## config.mk

```make
export PLATFORM = ihp-sg13g2
export DESIGN_NAME = serial_add_unit
export DESIGN_NICKNAME = d
export VERILOG_FILES = /design/src/rtl/serial_add_unit.sv
export SDC_FILE = /design/constraint.sdc
export NUM_CORES = 1
export LEC_CHECK = 0
export BUFFER_PORTS_ARGS = -buffer_cell sg13g2_buf_1
export CORE_MARGIN = 20
export CORE_UTILIZATION = 55
export DETAILED_ROUTE_END_ITERATION = 10
export PLACE_DENSITY = 0.8
export SLEW_MARGIN = 0
export SYNTH_ARGS = -nofsm -noshare
export SYNTH_HDL_FRONTEND = slang
export SYNTH_SLANG_ARGS = --single-unit
```

## constraint.sdc

```tcl
create_clock -name clk -period 1 [get_ports clk]
set_input_delay 0.05 -clock clk [delete_from_list [all_inputs] [get_ports clk]]
set_output_delay 0.05 -clock clk [all_outputs]
set_load 0.05 [all_outputs]
```

## src/rtl/serial_add_unit.sv

```systemverilog
// serial_add_unit: bit-serial adder stepping one bit per enabled cycle through a single full adder.
module serial_add_unit #(
  parameter int WIDTH = 8
) (
  input  logic             clk,
  input  logic             reset,
  input  logic             load,
  input  logic             start,
  input  logic [WIDTH-1:0] a,
  input  logic [WIDTH-1:0] b,
  input  logic             cin,
  output logic [WIDTH-1:0] sum,
  output logic             cout,
  output logic             s_bit,
  output logic             s_valid,
  output logic             busy,
  output logic             done
);
  localparam int CW = $clog2(WIDTH + 1);
  localparam logic [1:0] IDLE = 2'd0, RUN = 2'd1, DONE = 2'd2;
  localparam logic [CW-1:0] LAST = CW'(WIDTH - 1);
  logic [1:0] state;
  logic [WIDTH-1:0] ra, rb;
  logic c, s, nc;
  logic [CW-1:0] cnt;
  assign s = ra[0] ^ rb[0] ^ c;
  assign nc = (ra[0] & rb[0]) | (c & (ra[0] ^ rb[0]));
  assign busy = state == RUN;
  assign done = state == DONE;
  always_ff @(posedge clk) begin
    if (reset) begin
      state <= IDLE;
      ra <= '0;
      rb <= '0;
      c <= 1'b0;
      cnt <= '0;
      sum <= '0;
      cout <= 1'b0;
      s_bit <= 1'b0;
      s_valid <= 1'b0;
    end else begin
      s_valid <= 1'b0;
      if (load) begin
        ra <= a;
        rb <= b;
        c <= cin;
        cnt <= '0;
        sum <= '0;
        cout <= 1'b0;
        state <= RUN;
      end else if (state == RUN && start) begin
        ra <= {1'b0, ra[WIDTH-1:1]};
        rb <= {1'b0, rb[WIDTH-1:1]};
        sum <= {s, sum[WIDTH-1:1]};
        c <= nc;
        s_bit <= s;
        s_valid <= 1'b1;
        cnt <= cnt + CW'(1);
        if (cnt == LAST) begin
          cout <= nc;
          state <= DONE;
        end
      end
    end
  end
endmodule
```

==> out/qor.txt, run 1 <==
Delay-heaviest family, CP: simple AND/OR/NAND/NOR gates
Yosys warning count: 1
DRT Pass-1 Iters: 4
Finish-stage setup viols: 0
Max-fanout violation count: 0
R2r startpoint: state[0]
Vias per cell: 4.97
Final Hold Vio Count: 0
Share of cells above drive strength 1: 15.0%
Highest Clock Rate: 1060 MHz
Total gr overflow: 0
Post-Route Utilization: 72.4%
First-pass GRT wire length: 8350 um
Layout Cell Area excl Fill: 0.00392 mm^2
Placed Area: 0.00367 mm^2
Max Cap Viol: 0
Most Frequent Cell on Critical Path: buf_8
Core area: 0.00541 mm^2
Metal3 Resource Use GR: 8.97%
Metal2 Use GR: 14.6%
CTS Buf Count: 9
Synth-to-Final Area Change: 23.9%
Minimum clock period: 0.940 ns
Slowest cell on crit path: dfrbpq_2
FF+latch count, synth: 34
Slowest stage delay, CP: 0.20 ns
Fillcell total: 265
Layout Nets: 283
Via count: 1323
Worst reg2reg path depth: 6
Die height: 116 um
Critical path launch point type: flip-flop
IO Pins: 34
Antenna violations before repair: 0
Pwr per Cell Area: 724 mW/mm^2
Clk sinks: 34
Setup ws final: 0.0602 ns
Setup Skew: 0.00465 ns
Die ar.: 0.0134 mm^2
Syn Area/Cell: 18.0 um^2
Die X: 116 um
Final HPWL DP: 3970 um
R2R Setup Slk: 0.06 ns
Clock transition at path regs: 0.04 ns
Distinct cells, synth: 24
Max_slew headroom: 90.7%
Crit path max fanout: 8
Routed wire length: 5230 um
Max-slew violation count: 0
Root buffer cell: buf_4
Clock Latency Late Sink: 0.22 ns
Overall Global Routing Usage: 5.72%
Ant diodes: 0
Worst vdd ir: 5.77 mV
WP depth: 6
Post-Syn Area: 0.00316 mm^2
Buf/Inv on CP: 2
Drt initial violations: 45
TritonCTS clock tree: built
Most frequent cells in the layout: 46 x buf_1, 34 x tiehi, 33 x dfrbpq_1, 30 x nor2_1, 19 x nand2_1
Worst Max-Slew Pin Slew: 0.232 ns
Setup TNS: 0 ns
Worst Path Required: 1.09 ns
Routability cong.: 0.520
Hold Crit Start: b[4]
Kind of critical path: reg -> reg
CP arrival: 1.03 ns
Outcome: finished clean
Synth top area share: 52.7%
Pre-CTS setup slack: 0.0345 ns
Post-synthesis sequential area ratio: 52.7%
Post-Synthesis Cells: 176
Initial core utilization: 58.4%
CP Cell Sequence: nand3b_1, buf_8, buf_8, mux2_1, nor2_2, nor3_2
Grt peak-use layer: Metal2
Row cnt: 19
Endpoint class of the critical path: flip-flop
Hold Path End: rb[4]
Commonest non-fill, non-tap cell in the layout: buf_1
N_taps: 0
HP Class: in -> reg
Drt drc: 0
Post-synth top area cell: dfrbpq_1
Metal4 Use GR: 0%
Worst R2R End: ra[6]
Hold Crit Depth: 3
Drt wl/cell: 19.7 um
Largest net degree at the start of global routing: 9
Detail Route Antenna Nets: 0
Vias in the first global route: 1366
Crit. Startpoint: state[0]
Synth top area cells: dfrbpq_1 53%, mux2_1 8.0%, nor2_1 6.9%
Max clock buf depth: 2
I/O Buffers: 33
Final Cycle Share: 94.0%
H-tree levels: 3
LEAKAGE: 112 nW
[worst register-to-register path, delay by kind of cell (launching register included)]
kind | cells | stage delay [ns]
buf+inv | 2 | 0.21
flops | 1 | 0.20
mux | 1 | 0.14
simple gates | 3 | 0.26
[cell usage after synthesis]
| cell | n |
|---|---|
| dfrbpq_1 | 34 |
| nor2_1 | 30 |
| nand2_1 | 19 |
| mux2_1 | 14 |
| nor3_2 | 13 |
| a21oi_1 | 11 |
| nor2_2 | 11 |
| nor2b_1 | 6 |
| buf_2 | 5 |
| xnor2_1 | 5 |
| buf_1 | 4 |
| inv_1 | 4 |
| nor3_1 | 3 |
| a22oi_1 | 2 |
| buf_4 | 2 |
| buf_8 | 2 |
| nand2b_1 | 2 |
| nand3_1 | 2 |
| o21ai_1 | 2 |
| a221oi_1 | 1 |
| and2_1 | 1 |
| nand3b_1 | 1 |
| or2_1 | 1 |
| tiehi | 1 |
[cell families (layout without fill, tap and decap cells)]
group           Yosys count  after routing  share of synthesized area, %
simple gates             89             89                          26.4
other cells               1             34                         0.229
xor+xnor                  5              5                          2.29
buf+inv                  17             74                          5.45
flops                    34             34                          52.7
mux                      14             14                          8.03
compound gates           16             16                          4.87
[state kept, by name, indices dropped and copies added, names as in the netlist]
name,cells
ra,8
s_valid,1
cnt,4
sum,8
s_bit,1
state,2
rb,8
cout,1
c,1
[metal layers]
layer	wire length (um)	vias to the layer above
Metal2	2920	562
Metal4	59	0
Metal3	2250	15
Metal1	-	746
Metal5	0	-
[cell type report]
| cell class | instances | area [um^2] | area share (%) |
|---|---|---|---|
| Clock buffer | 9 | 131 | 3.33 |
| Multi-Input combinational cell | 124 | 1320 | 33.7 |
| Timing Repair Buffer | 55 | 499 | 12.7 |
| Tie cell | 34 | 247 | 6.30 |
| Clock inverter | 6 | 32.7 | 0.833 |
| Inverter | 4 | 21.8 | 0.556 |
| Sequential cell | 34 | 1670 | 42.5 |
[worst max path at each step]
stage                 end
floorplan               c
global placement    rb[4]
detailed placement  ra[4]
CTS                 ra[4]
global route        rb[4]
finish              ra[6]
[report_power, final]
group,switching [mW],total (mW),internal (mW)
sequential,0.0214,1.92,1.90
clock,0.324,0.672,0.347
combinational,0.128,0.246,0.117
[timing repair]
| action | CTS | global route |
|---|---|---|
| setup buffers | 0 | 1 |
| endpoints found under the setup margin | 0 | 18 |
| gates resized for setup | 0 | 2 |
| endpoints found under the hold margin | 2 | 2 |
| hold buffers | 2 | 2 |
[stage by stage]
step / total power, mW / hold slack, ns / instances
5_1_grt: 2.94 / 0.00510 / 266
6_report: 2.84 / 0.00343 / 266
4_1_cts: 2.85 / 0.000227 / 263
3_3_place_gp: 2.16 / 0.229 / 246
3_5_place_dp: 2.17 / 0.228 / 246
2_1_floorplan: 2.11 / 0.161 / 209
(Power assumes the default switching activity.)
==> run 2, diff against run 1 <==
RECOVER_POWER = 50   (was default)
==> run 2 against run 1 <==
  * The flow now finishes with violations (negative hold slack)
  * Critical path depth unchanged
  * Global-route usage unchanged
  * Total power is essentially flat
  * Fmax increased by 0.17%
  * Combinational power hardly changed
  * Cell area fell by 0.46%
  * Wire length barely moved
  * Non-clock buffer count did not move
  * Final cell count stayed put
  * Sequential share of layout area grew 0.20 points
  * Clock power is essentially flat
  * Largest cell class unchanged
  * Largest power group unchanged
  * Highest routed layer unchanged
==> out/qor.txt, run 2 (synthesized netlist as in run 1, its figures left out) <==
Endpoint class of the critical path: flip-flop (unchanged)
Cell Int Power: 2.36 mW (about the same)
Core area: 0.00541 mm^2 (unchanged)
Drt wl/cell: 19.7 um (about the same)
Final Cycle Share: 93.8% (was 94.0%)
Share of cells above drive strength 1: 13.9% (was 15.0%)
Most frequent cells in the layout: 46 x buf_1, 34 x tiehi, 33 x dfrbpq_1, 30 x nor2_1, 19 x nand2_1 (unchanged)
Max_slew headroom: 90.7% (unchanged)
Ant diodes: 0 (unchanged)
Slowest stage delay, CP: 0.20 ns (about the same)
Setup TNS: 0 ns (unchanged)
Overall Global Routing Usage: 5.72% (unchanged)
Critical path launch point type: flip-flop (unchanged)
Metal4 Use GR: 0% (unchanged)
Failing checks: negative hold slack
IO Pins: 34 (unchanged)
Synth-to-Final Area Change: 23.4% (was 23.9%)
Drt drc: 0 (unchanged)
Hold_ws: -0.00468 ns (was 0.00343 ns)
Clk sinks: 34 (unchanged)
Crit path to: ra[6] (unchanged)
Highest Clock Rate: 1070 MHz (was 1060 MHz)
WP depth: 6 (unchanged)
Most Frequent Cell on Critical Path: buf_8 (unchanged)
Delay-heaviest family, CP: simple AND/OR/NAND/NOR gates (unchanged)
Max clock buf depth: 2 (unchanged)
Fillcell total: 267 (was 265)
Vias in the first global route: 1366 (unchanged)
Clock Latency Late Sink: 0.22 ns (about the same)
CP Cell Sequence: nand3b_1, buf_8, buf_8, mux2_1, nor2_2, nor3_2 (unchanged)
Sw Ratio: 16.7% (about the same)
Reg power frac: 67.7% (was 67.6%)
First-pass GRT wire length: 8350 um (unchanged)
HP Class: in -> reg (unchanged)
Routed wire length: 5230 um (about the same)
Worst vdd ir: 5.77 mV (about the same)
I/O Buffers: 33 (unchanged)
Setup Skew: 0.00464 ns (was 0.00465 ns)
Layout Nets: 283 (unchanged)
Commonest non-fill, non-tap cell in the layout: buf_1 (unchanged)
Buf/Inv on CP: 2 (unchanged)
Final Hold Vio Count: 1 (was 0)
Switch Pwr: 0.473 mW (was 0.474 mW)
R2r startpoint: state[0] (unchanged)
LEAKAGE: 112 nW (about the same)
Kind of critical path: reg -> reg (unchanged)
Unrepaired setup endpoints after global routing: false
Detail Route Antenna Nets: 0 (unchanged)
Total gr overflow: 0 (unchanged)
Die X: 116 um (unchanged)
Worst reg2reg path depth: 6 (unchanged)
Row cnt: 19 (unchanged)
Max-fanout violation count: 0 (unchanged)
N_taps: 0 (unchanged)
Minimum clock period: 0.938 ns (was 0.940 ns)
R2R Setup Slk: 0.06 ns (about the same)
Max-slew violation count: 0 (unchanged)
CP arrival: 1.03 ns (about the same)
Die ar.: 0.0134 mm^2 (unchanged)
Antenna violations before repair: 0 (unchanged)
Worst Path Required: 1.09 ns (about the same)
Outcome: complete, but fails checks (was finished clean)
Clock share of power: 23.7% (about the same)
Finish-stage setup viols: 0 (unchanged)
Crit path max fanout: 8 (unchanged)
Largest net degree at the start of global routing: 9 (unchanged)
Max Cap Viol: 0 (unchanged)
H-tree levels: 3 (unchanged)
Grt peak-use layer: Metal2 (unchanged)
Crit. Startpoint: state[0] (unchanged)
Initial core utilization: 58.4% (unchanged)
Vias per cell: 4.99 (was 4.97)
Root buffer cell: buf_4 (unchanged)
Metal2 Use GR: 14.6% (unchanged)
Routability cong.: 0.520 (unchanged)
Metal3 Resource Use GR: 8.97% (unchanged)
Slowest cell on crit path: dfrbpq_2 (unchanged)
Pwr per Cell Area: 726 mW/mm^2 (was 724 mW/mm^2)
Drt initial violations: 43 (was 45)
DRT Pass-1 Iters: 4 (unchanged)
CTS Buf Count: 9 (unchanged)
Top Registers: ra x8, rb x8, sum x8 (unchanged)
Final HPWL DP: 3970 um (unchanged)
TritonCTS clock tree: built (unchanged)
Worst Max-Slew Pin Slew: 0.232 ns (about the same)
Comb pwr share: 8.6% (was 8.7%)
Clock transition at path regs: 0.04 ns (about the same)
Worst R2R End: ra[6] (unchanged)
Die height: 116 um (unchanged)
Total power: 2.83 mW (was 2.84 mW)
Via count: 1327 (was 1323)
[run 2: cell count changes in the layout (fill, tap and decap cells not counted)]
cell     delta
nor2b_1     +1
nor3_1      +2
nor3_2      -2
nor2b_2     -1
[run 2: worst min-delay path, delay by kind of cell]
family,cells,cell delay [ns]
buffers and inverters,1,0.05
and+or+nand+nor,2,0.08
[run 2: per-stage QoR]
stage	area [um^2]	utilization (%)	setup slack (ns)	instances	hold slack, ns
floorplan	3410	-	0.0375	209	0.161
global placement	3670	67.9	0.0665	246	0.229
detailed placement	3670	67.9	0.0345	246	0.228
CTS	3870	71.5	0.0160	263	0.000227
global route	3900	72.1	0.000790	266	-0.00356
finish	3900	72.1	0.0617	266	-0.00468
[run 2: cell type report]
type                            count  area [um^2]  area share [%]
Sequential cell                    34         1670            42.7
Multi-Input combinational cell    124         1300            33.4
Timing Repair Buffer               55          499            12.8
Tie cell                           34          247            6.33
Clock buffer                        9          131            3.35
Clock inverter                      6         32.7           0.837
Inverter                            4         21.8           0.558
[run 2: metal layers]
| layer | wire, um | share of wire (%) |
|---|---|---|
| Metal5 | 0 | 0 |
| Metal4 | 72 | 1.4 |
| Metal3 | 2280 | 44 |
| Metal2 | 2880 | 55 |
[run 2: power by group through the flow]
stage               logic (mW)  clock network (mW)  registers, mW
floorplan                0.177                   0           1.94
global placement         0.226                   0           1.94
detailed placement       0.231                   0           1.94
CTS                      0.237               0.694           1.92
global route             0.269               0.750           1.92
finish                   0.243               0.672           1.92
[run 2: worst min path at each step]
| stage | from | cells past startpoint | end |
|---|---|---|---|
| 6_report | b[3] | 3 | rb[3] |
| 2_1_floorplan | b[0] | 2 | rb[0] |
| 5_1_grt | b[3] | 3 | rb[3] |
| 3_3_place_gp | b[1] | 3 | rb[1] |
| 3_5_place_dp | b[1] | 3 | rb[1] |
| 4_1_cts | b[4] | 3 | rb[4] |
[run 2: timing repair]
action                     in CTS  in global routing
setup buffers                   0                  1
hold endpoints to repair        2                  2
hold buffers                    2                  2
gates resized for setup         0                  2
setup endpoints to repair       0                 18
